## src/rtl/fact_accel.sv

```systemverilog
// Memory-mapped factorial accelerator: software writes N, pulses GO, polls STATUS, reads RESULT.
// n! is built one multiply per clock; an n above MAX_N is rejected with a sticky error flag.
module fact_accel #(
    parameter int N_W   = 4,
    parameter int MAX_N = 12
) (
    input  logic        clk,
    input  logic        rst,
    input  logic        we,
    input  logic [1:0]  a,
    input  logic [31:0] wd,
    output logic [31:0] rd,
    output logic        busy
);

    typedef enum logic {IDLE, BUSY} state_t;

    localparam logic [1:0]  A_N      = 2'd0;
    localparam logic [1:0]  A_GO     = 2'd1;
    localparam logic [1:0]  A_STATUS = 2'd2;
    localparam logic [1:0]  A_RESULT = 2'd3;
    localparam logic [31:0] MAX_N_32 = 32'(MAX_N);

    state_t         state;
    logic [N_W-1:0] n_reg;
    logic [N_W-1:0] cnt;
    logic [31:0]    acc;
    logic [31:0]    result;
    logic           done;
    logic           err;

    logic go_req;
    logic n_too_big;
    logic wd_unused;

    assign go_req    = we && (a == A_GO) && wd[0];
    assign n_too_big = 32'(n_reg) > MAX_N_32;
    assign wd_unused = ^wd[31:N_W];

    // cnt, not n_reg, drives the loop so N may be rewritten mid-computation.
    always_ff @(posedge clk or negedge rst) begin
        if (!rst) begin
            state  <= IDLE;
            n_reg  <= '0;
            cnt    <= '0;
            acc    <= '0;
            result <= '0;
            done   <= 1'b0;
            err    <= 1'b0;
        end else begin
            if (we && (a == A_N)) begin
                n_reg <= wd[N_W-1:0];
            end
            case (state)
                IDLE: begin
                    if (go_req) begin
                        if (n_too_big) begin
                            err  <= 1'b1;
                            done <= 1'b0;
                        end else begin
                            err   <= 1'b0;
                            done  <= 1'b0;
                            acc   <= 32'd1;
                            cnt   <= n_reg;
                            state <= BUSY;
                        end
                    end
                end
                BUSY: begin
                    if (cnt > N_W'(1)) begin
                        acc <= acc * 32'(cnt);
                        cnt <= cnt - N_W'(1);
                    end else begin
                        result <= acc;
                        done   <= 1'b1;
                        state  <= IDLE;
                    end
                end
                default: state <= IDLE;
            endcase
        end
    end

    assign busy = (state == BUSY);

    always_comb begin
        rd = '0;
        case (a)
            A_N:      rd = 32'(n_reg);
            A_GO:     rd = '0;
            A_STATUS: rd = {30'b0, err, done};
            A_RESULT: rd = result;
            default:  rd = '0;
        endcase
    end

endmodule

```

## config.mk

```make
export PLATFORM = asap7
export DESIGN_NAME = fact_accel
export DESIGN_NICKNAME = d
export VERILOG_FILES = /design/src/rtl/fact_accel.sv
export SDC_FILE = /design/constraint.sdc
export NUM_CORES = 1
export LEC_CHECK = 0
export BUFFER_PORTS_ARGS = -buffer_cell BUFx2_ASAP7_75t_R
export CORE_MARGIN = 2.5
export CORE_UTILIZATION = 45
export CORNER = WC
export DETAILED_ROUTE_END_ITERATION = 8
export GPL_TIMING_DRIVEN = 0
export PLACE_DENSITY = 0.63
export SLEW_MARGIN = 15
export SYNTH_ARGS = -nofsm -noshare
export SYNTH_HDL_FRONTEND = slang
export SYNTH_SLANG_ARGS = --single-unit
```

## constraint.sdc

```tcl
# times in ps, capacitances in fF
create_clock -name clk -period 1080 [get_ports clk]
set_clock_uncertainty 10 [all_clocks]
set_input_delay 162 -clock clk [delete_from_list [all_inputs] [get_ports clk]]
set_output_delay 162 -clock clk [all_outputs]
set_load 3 [all_outputs]
```

# After elaboration in Yosys (flattened, before gate mapping)
# Cells that the tools add are included.
# op_classes
reduce_logical	8
bitwise	2
mux	17
eq_ne	7
multipliers	1
n_lt_le_gt_ge	2
n_addsub	1
# op_table
op	n
$pmux W32 S4	1
$mux W32	3
$pmux W32 S2	1
$mul A32 B4 Y32	1
$mux W4	3
$pmux W4 S2	1
$mux W1	6
$ne A2 B2 Y1 const B	3
$reduce_and A2 Y1	3
$eq A2 B2 Y1 const B	2
$gt A4 B1 Y1 const B	1
$gt A4 B4 Y1 const B	1
$pmux W1 S2	2
$sub A4 B1 Y4 const B	1
$logic_and A1 B1 Y1	3
$reduce_and A3 Y1	1
$eq A2 B1 Y1 const B	1
$logic_not A2 Y1	1
$ne A2 B1 Y1 const B	1
$not A1 Y1	2
# word_totals
in_bits	37
output_inout_bits	33
elab_cells	45
ff_bits	75

# Longest topological paths before layout
# Gate-level depths: netlist (run 1).
# depth
word_depth	5
ltp_mapped	15
depth_no_buf	12

# Worst setup path after synthesis (run 1)
# No wires, ideal clock.
# synth_path
path_type	register -> register
start	register cnt[1]
end	register acc[18]
arrival_time_ps	881.2
path_stages_with_launch	15
required_ps	1030.8
slack_ps	149.7
setup_ps	39.2
cell_sequence	DFFASRHQNx1 > BUFx2 > BUFx2 > BUFx2 > NOR2x1 > FAx1 > INVx1 > FAx1 > XNOR2x2 > OR4x1 > OA211x2 > OA211x2 > NAND2x1 > XNOR2x2 > OAI21x1
# synth_between
elab_chain_len	3
# synth_rtl
item	line	source
from (decl)	26	logic [N_W-1:0] cnt;
from (signal assigned)	64	cnt <= n_reg;
from (signal assigned)	72	cnt <= cnt - N_W'(1);
$mul A32 B4 Y32 / $gt A4 B1 Y1 (equally long branches)	71, 70	
$mux W32 / $ne A2 B1 Y1 (equally long branches)	--	
$pmux W32 S2 / $reduce_and A3 Y1 (equally long branches)	--	
to (signal assigned)	71	acc <= acc * 32'(cnt);
to (decl)	27	logic [31:0] acc;
# Several ways; a longest one is shown, not always the timed one. The select of a mux whose other input is x is not followed.
# A chain may end at the register's enable or synchronous reset.

# Worst setup path in the final report (run 1)
# layout_path
start	register cnt[1]
end	register acc[28]
# Same word-level chain as after synthesis.

==> flow_metrics.py, run 1 <==
metrics = {
    "pwr": {
        "p_leak_nw": 1330,
        "ir_drop_uv": 2530,
        "power.density_nw_per_um2": 6670,
    },
    "floorplan": {
        "core_sq_um": 257,
        "die-area_sq_um": 451,
        "num_io_pins": 70,
        "rows": 59,
        "dieHeight_microns": 21.2,
        "die_w_microns": 21.2,
        "start_util_pct": 46.1,
    },
    "setup_path": {
        "cp-end-kind": "register",
        "cp.arrival_ps": 1108,
        "required_ps": 1139,
        "crit_path_start_kind": "register",
        "crit_buf_inv": 4,
        "cp_slowest_cell": "FAx1",
        "cp_cell_sequence": "BUFx2 > BUFx2 > BUFx2 > NOR2x1 > FAx1 > INVx1 > FAx1 > XNOR2x2 > OR4x1 > OA211x2 > OA211x2 > OA21x2 > NAND2x1 > AO211x2",
        "cp_top_family": "buffers and inverters",
        "critical-path-max-stage-delay_ps": 175,
        "path_class": "reg2reg",
        "cp_max_fo": 10,
        "path_common_cell": "BUFx2",
    },
    "global_routing": {
        "globalRouteOverflowTotal": 0,
        "grt_max_degree": 32,
        "track_usage_pct": 7.39,
        "first_global_vias": 7824,
        "grt_pass1_wl_microns": 4330,
    },
    "routing": {
        "via_per_inst": 7.42,
        "drt_iter0_markers": 271,
        "finalWirelength_microns": 2770,
        "wl_per_cell_microns": 2.38,
        "detail-route-antenna-nets": 0,
        "vias": 8648,
        "drc": 0,
        "first_pass_iters": 5,
    },
    "layout": {
        "final_common_cell": "NOR2x1",
        "areaGrowthSynthToFinish_pct": 10.1,
        "antennaDiodeCount": 0,
        "fillers": 1471,
        "reg_top3": "acc: 32 flops, result: 32 flops",
        "layout.nets": 1136,
        "final_cell_mix": "NOR2x1 (159), BUFx2 (99), DFFASRHQNx1 (75), TIEHIx1 (75), INVx1 (73)",
        "utilization_pct": 50.7,
        "drive_above_1_share_pct": 32.6,
    },
    "yosys": {
        "syn-instance-count": 916,
        "ys_seq_area_share_pct": 24.0,
        "synth_ff_type": "DFFASRHQNx1",
        "syn-cell-area_sq_um": 118,
        "ys_warn_count": 1,
        "syn_area_per_cell_sq_um": 0.129,
        "synthArstFlopShare_pct": 100,
        "ys_types": 41,
        "ys_ff_latch": 75,
    },
    "placed_design": {
        "portBuffers": 41,
        "gp_congestion": 0.590,
        "dp_hpwl_microns": 2220,
    },
    "timing": {
        "fmax_mhz": 953,
        "hold_violations": 0,
        "worst_pin_slew_ps": 236,
        "rsz0062_at_grt": "no",
        "relSlewSlack_pct": 26.4,
        "final_max_slew_viol_count": 0,
        "setup_viol": 0,
        "setup-tns-final_ps": 0,
        "timing.final.crit_share_pct": 97.2,
        "finalCriticalPeriod_ps": 1050,
    },
    "worst_hold_path": {
        "hp-class": "in2async",
    },
    "clocking": {
        "ctsHoldBuffers": 0,
        "clkSinkCount": 75,
        "htreeDepth": 3,
        "path_clk_slew_ps": 41,
        "cts_setup_buffers": 0,
        "cts_root_buffer": "BUFx4",
        "tritoncts": "built",
        "clockBufferDepth": 2,
        "insertion_delay_ps": 99,
        "cts_buffers": 9,
        "cts_resized": 0,
    },
    "run_status": {
        "status": "finished clean",
    },
    "job": {
        "drv_cap": 0,
    },
}
==> cell type report <==
type	instances	area, sq um	share of cell area [%]
Buffer	62	4.74	3.63
Clock buffer	10	1.12	0.861
Clock inverter	5	0.452	0.347
Inverter	73	3.19	2.45
Multi-Input combinational cell	705	82.1	62.9
Sequential cell	75	28.4	21.8
Tap cell	118	3.44	2.64
Tie cell	75	3.28	2.52
Timing Repair Buffer	43	3.66	2.81
==> metrics by stage <==
stage / std cells / instance area [sq um] / setup WS (ps) / power (mW) / hold slack [ps]
after detailed placement: 1151 / 129 / 35.5 / 0.825 / 73.8
after CTS: 1166 / 130 / 36.2 / 0.869 / 56.8
final: 1166 / 130 / 30.3 / 0.870 / 59.3
after global routing: 1166 / 130 / 1.32 / 0.908 / 52.3
after global placement: 1149 / 128 / 33.1 / 0.822 / 72.2
after floorplan: 990 / 122 / 150 / 0.742 / 69.3
==> routing by layer <==
| metal | track usage, % | routed length [microns] |
|---|---|---|
| M7 | 0 | 0 |
| M6 | 0 | 0 |
| M5 | 1.03 | 29 |
| M4 | 1.29 | 218 |
| M3 | 14.8 | 1370 |
| M2 | 18.6 | 1150 |
==> logic make-up after synthesis <==
group	after synthesis	share of synthesized area, %
buffers and inverters	135	6.69
adder cells (fa/ha/maj)	70	11.1
AO/OA/AOI/OAI	182	19.9
AND/OR/NAND/NOR	387	29.3
XOR/XNOR	66	8.95
other	1	0.0369
flip-flops	75	24.0
==> synthesized netlist by cell type (9+ instances only) <==
| cell | number | share of area [%] |
|---|---|---|
| NOR2x1 | 159 | 12 |
| OAI21x1 | 22 | 2.2 |
| AND2x2 | 34 | 2.5 |
| NAND2x1 | 44 | 3.2 |
| AOI211x1 | 11 | 1.6 |
| XOR2x2 | 29 | 3.9 |
| OA22x2 | 10 | 1.2 |
| XNOR2x2 | 36 | 4.9 |
| MAJx2 | 15 | 1.7 |
| DFFASRHQNx1 | 75 | 24 |
| AND3x1 | 32 | 2.4 |
| AO21x1 | 18 | 1.3 |
| INVx1 | 73 | 2.7 |
| OA211x2 | 16 | 1.6 |
| AND4x1 | 22 | 1.9 |
| OAI22x1 | 10 | 1.2 |
| OR4x1 | 9 | 0.78 |
| FAx1 | 55 | 9.5 |
| OA21x2 | 26 | 2.2 |
| OR2x2 | 41 | 3.0 |
| AOI21x1 | 34 | 3.3 |
| BUFx2 | 59 | 3.6 |
| OR3x1 | 37 | 2.7 |
==> final timing paths <==
| check | start | slack (ps) | cells after the start | end |
|---|---|---|---|---|
| max | cnt[1] | 30 | 14 | acc[28] |
| min | rst | 59 | 1 | result[8] |
| max reg2reg | cnt[1] | 30 | 14 | acc[28] |
| min reg2reg | done | 74 | 1 | done |
| max in group asynchronous | rst | 854 | 3 | result[22] |
| min in group clk | done | 74 | 1 | done |
==> power breakdown <==
group	total (mW)	internal (mW)	switching, mW
clock	0.0433	0.0169	0.0264
combinational	0.689	0.308	0.380
sequential	0.138	0.107	0.0305
No activity file was read; power rests on OpenSTA's default activity.
==> run 2, diff against run 1 <==
Settings changed: CELL_PAD_IN_SITES_DETAIL_PLACEMENT set to 2, CELL_PAD_IN_SITES_GLOBAL_PLACEMENT set to 2, CORE_UTILIZATION 45 to 41, PLACE_DENSITY 0.63 to 0.81.
==> flow_metrics.py, run 2 (synthesis results as in run 1) <==
metrics = {
    "timing": {
        "relSlewSlack_pct": 23.2,
        "worst_pin_slew_ps": 246,
        "setup-tns-final_ps": 0,
        "setup_viol": 0,
        "rsz0062_at_grt": "no",
        "hold_violations": 0,
        "final_max_slew_viol_count": 0,
        "whs_ps": 67.1,
        "timing.final.crit_share_pct": 96.4,
        "fmax_mhz": 960,
        "finalCriticalPeriod_ps": 1042,
    },
    "layout": {
        "final_cell_mix": "NOR2x1 (159), BUFx2 (103), DFFASRHQNx1 (75), TIEHIx1 (75), INVx1 (73)",
        "layout.nets": 1142,
        "reg_top3": "acc: 32 flops, result: 32 flops",
        "utilization_pct": 46.2,
        "finalNonFillerCells": 1178,
        "antennaDiodeCount": 0,
        "areaGrowthSynthToFinish_pct": 10.7,
        "final_common_cell": "NOR2x1",
        "drive_above_1_share_pct": 33.0,
    },
    "floorplan": {
        "core_sq_um": 284,
        "rows": 62,
        "die_w_microns": 22,
        "num_io_pins": 70,
        "start_util_pct": 41.7,
        "die-area_sq_um": 484,
        "dieHeight_microns": 22,
    },
    "routing": {
        "drt_iter0_markers": 179,
        "via_per_inst": 7.39,
        "wl_per_cell_microns": 2.60,
        "finalWirelength_microns": 3060,
        "detail-route-antenna-nets": 0,
        "first_pass_iters": 4,
        "vias": 8703,
        "routedLengthm2_microns": 1280,
        "wl_m4_microns": 215,
        "drc": 0,
        "wl_m3_microns": 1520,
    },
    "placed_design": {
        "gp_congestion": 0.600,
        "portBuffers": 41,
        "dp.cells": 1157,
        "dp_hpwl_microns": 2520,
    },
    "clocking": {
        "insertion_delay_ps": 97,
        "htreeDepth": 3,
        "path_clk_slew_ps": 37,
        "cts_root_buffer": "BUFx4",
        "ctsHoldBuffers": 0,
        "clkSinkCount": 75,
        "cts_resized": 0,
        "tritoncts": "built",
        "cts_setup_buffers": 0,
        "clockBufferDepth": 2,
        "cts_buffers": 9,
    },
    "worst_hold_path": {
        "hp-class": "in2async",
    },
    "setup_path": {
        "crit_path_start_kind": "register",
        "path_class": "reg2reg",
        "required_ps": 1137,
        "cp-end-kind": "register",
        "cp_max_fo": 10,
        "reg2reg_slack_ps": 38,
        "cp.arrival_ps": 1098,
    },
    "pwr": {
        "power.switching_mw": 0.444,
        "switching_share_pct": 50.0,
        "p_leak_nw": 1340,
        "ir_drop_uv": 2590,
        "power.share.sequential_pct": 15.6,
        "pwr-share-clk_pct": 4.8,
        "power.density_nw_per_um2": 6770,
        "cellInternalPower_mw": 0.442,
        "pwr-share-comb_pct": 79.5,
        "total_power_mw": 0.888,
    },
    "global_routing": {
        "grt_pass1_wl_microns": 4700,
        "grt_max_degree": 30,
        "globalRouteOverflowTotal": 0,
        "track_usage_pct": 7.66,
        "first_global_vias": 8272,
    },
    "run_status": {
        "status": "finished clean",
    },
    "job": {
        "drv_cap": 0,
    },
}
run 2: cell types whose count changed in the layout (fill, tap and decap cells not counted):
cell    before  now
BUFx2       99  103
BUFx3        0    3
BUFx10       1    2
INVx3        2    1
INVx4        1    2
INVx5        1    0
INVx6        1    0
run 2: path summary, 6_finish.rpt:
path / startpoint / endpoint / cells past startpoint
max: cnt[1] / acc[30] / 14
min: rst / n_reg[3] / 1
max reg2reg: cnt[1] / acc[30] / 14
min reg2reg: done / done / 1
max in group asynchronous: rst / acc[24] / 3
min in group clk: done / done / 1
run 2: cell type report:
cell class	count	area, sq um
flip-flops and latches	75	28.4
tie cells	75	3.28
plain buffers	62	4.74
repair buffers	49	4.14
clock buffers	12	1.40
clock inverters	3	0.248
fillers	1915	153
well taps	124	3.62
inverters	73	3.19
multi-input cells	705	82.1
run 2: per-stage QoR:
stage	setup WS [ps]	cell area [sq um]
5_1_grt	0.480	131
3_3_place_gp	25.7	128
3_5_place_dp	21.2	129
2_1_floorplan	150	122
4_1_cts	11.5	131
6_report	38.5	131
run 2: power by group through the flow:
| stage | Clock (mW) | Sequential, mW | Combinational, mW |
|---|---|---|---|
| floorplan | 0 | 0.134 | 0.609 |
| global placement | 0 | 0.140 | 0.689 |
| detailed placement | 0 | 0.141 | 0.697 |
| CTS | 0.0436 | 0.139 | 0.698 |
| global route | 0.0456 | 0.141 | 0.741 |
| finish | 0.0430 | 0.139 | 0.706 |
run 2: worst max-delay path: stages, from the launching register on:
cell and delay [ps]:
DFFASRHQNx1 88, BUFx2 59, BUFx2 72, BUFx2 85, NOR2x1 45, FAx1 64, INVx1 28, FAx1 175
XOR2x2 84, AND4x1 54, OA211x2 69, AOI22x1 22, OA21x2 46, AND5x1 65, AO211x2 37
run 2: metal layers:
metal | vias to the layer above | share of wire (%) | track usage [%]
M7 | - | 0 | 0
M6 | 0 | 0 | 0
M5 | 0 | 1.4 | 1.53
M4 | 27 | 7.0 | 1.22
M3 | 345 | 50 | 15.8
M2 | 5180 | 42 | 18.4
M1 | 3151 | - | -
==> run 3, diff against run 2 <==
Settings changed: RECOVER_POWER set to 25, SETUP_SLACK_MARGIN set to 30.0, SLEW_MARGIN 15 to not set.
==> flow_metrics.py, run 3 (synthesis results as in run 1) <==
metrics = {
    "pwr": {
        "total_power_mw": 0.907,
        "ir_drop_uv": 2680,
        "power.density_nw_per_um2": 6870,
        "power.switching_mw": 0.451,
        "power.share.sequential_pct": 15.3,
        "pwr-share-comb_pct": 79.6,
        "cellInternalPower_mw": 0.455,
        "pwr-share-clk_pct": 5.1,
        "p_leak_nw": 1350,
        "switching_share_pct": 49.7,
    },
    "floorplan": {
        "num_io_pins": 70,
        "die-area_sq_um": 484,
        "core_sq_um": 284,
        "start_util_pct": 41.7,
        "dieHeight_microns": 22,
        "rows": 62,
        "die_w_microns": 22,
    },
    "setup_path": {
        "cp_max_fo": 10,
        "path_class": "reg2reg",
        "required_ps": 1138,
        "cp-end-kind": "register",
        "cp.arrival_ps": 1076,
        "crit_path_start_kind": "register",
    },
    "routing": {
        "drt_iter0_markers": 204,
        "detail-route-antenna-nets": 0,
        "wl_per_cell_microns": 2.60,
        "vias": 8787,
        "via_per_inst": 7.37,
        "finalWirelength_microns": 3100,
        "drc": 0,
        "first_pass_iters": 4,
    },
    "worst_hold_path": {
        "hp-class": "in2async",
    },
    "layout": {
        "drive_above_1_share_pct": 33.9,
        "utilization_pct": 46.6,
        "fin_area_sq_um": 132,
        "finalNonFillerCells": 1192,
        "antennaDiodeCount": 0,
        "layout.nets": 1155,
        "reg_top3": "acc: 32 flops, result: 32 flops",
        "final_common_cell": "NOR2x1",
        "areaGrowthSynthToFinish_pct": 11.5,
        "final_cell_mix": "NOR2x1 (159), BUFx2 (108), DFFASRHQNx1 (75), TIEHIx1 (75), INVx1 (73)",
    },
    "placed_design": {
        "dp.cells": 1157,
        "gp_congestion": 0.600,
        "portBuffers": 41,
        "dp_hpwl_microns": 2520,
        "place_ws_ps": 23.7,
        "placed_area_sq_um": 129,
    },
    "global_routing": {
        "first_global_vias": 8316,
        "grt_pass1_wl_microns": 4700,
        "globalRouteOverflowTotal": 0,
        "track_usage_pct": 7.66,
        "grt_max_degree": 36,
    },
    "timing": {
        "setup-tns-final_ps": 0,
        "relSlewSlack_pct": 22.1,
        "hold_violations": 0,
        "finalCriticalPeriod_ps": 1019,
        "timing.final.crit_share_pct": 94.3,
        "worst_pin_slew_ps": 249,
        "setup_viol": 0,
        "worst_slack_ps": 61.5,
        "fmax_mhz": 982,
        "rsz0062_at_grt": "yes",
        "final_max_slew_viol_count": 0,
        "whs_ps": 63.3,
    },
    "clocking": {
        "cts_buffers": 9,
        "tritoncts": "built",
        "path_clk_slew_ps": 40,
        "insertion_delay_ps": 97,
        "htreeDepth": 3,
        "clockBufferDepth": 2,
        "cts_root_buffer": "BUFx4",
        "clkSinkCount": 75,
    },
    "job": {
        "drv_cap": 0,
    },
    "run_status": {
        "status": "finished clean",
    },
}
==> run 3: area by class of cell <==
| cell class | count | area (sq um) |
|---|---|---|
| plain buffers | 62 | 4.75 |
| clock buffers | 12 | 1.47 |
| clock inverters | 4 | 0.379 |
| fillers | 1910 | 152 |
| inverters | 73 | 3.19 |
| multi-input cells | 705 | 82.1 |
| flip-flops and latches | 75 | 28.4 |
| well taps | 124 | 3.62 |
| tie cells | 75 | 3.28 |
| repair buffers | 62 | 4.93 |
==> run 3: critical path, stage by stage (launching register included) <==
cell and delay, ps:
DFFASRHQNx1 88, BUFx2 58, BUFx2 73, BUFx2 79, NOR2x1 43, FAx1 66, INVx1 31, FAx1 155
XOR2x2 83, AND4x1 51, OA211x2 70, AOI22x1 22, OA21x2 47, AND5x1 65, AO211x2 37
==> run 3: power groups by stage <==
stage	Sequential (mW)	Combinational (mW)	Clock (mW)
final	0.139	0.722	0.0464
after global routing	0.141	0.755	0.0492
after floorplan	0.134	0.609	0
after CTS	0.139	0.707	0.0469
after global placement	0.140	0.689	0
after detailed placement	0.141	0.697	0
==> run 3: worst paths after layout <==
check | start | end | slack (ps) | depth (start not counted)
worst max-delay path | cnt[1] | acc[30] | 61 | 14
worst min-delay path | rst | n_reg[2] | 63 | 1
worst max register to register | cnt[1] | acc[30] | 61 | 14
worst min register to register | done | done | 74 | 1
max in group asynchronous | rst | acc[19] | 724 | 3
min in group clk | done | done | 74 | 1
==> run 3: routing by layer <==
metal / vias to the layer above / track usage [%] / wire [microns]
M1: 3177 / - / -
M2: 5209 / 18.4 / 1300
M3: 373 / 15.9 / 1560
M4: 26 / 1.19 / 212
M5: 2 / 1.32 / 31
M6: 0 / 0 / 0
M7: - / 0 / 0
==> run 3: timing repair <==
action,CTS,global route
setup endpoints to repair,4,11
hold buffers,0,0
setup buffers,6,13
pin swaps,3,8
gates resized for setup,0,1
cloned,0,0
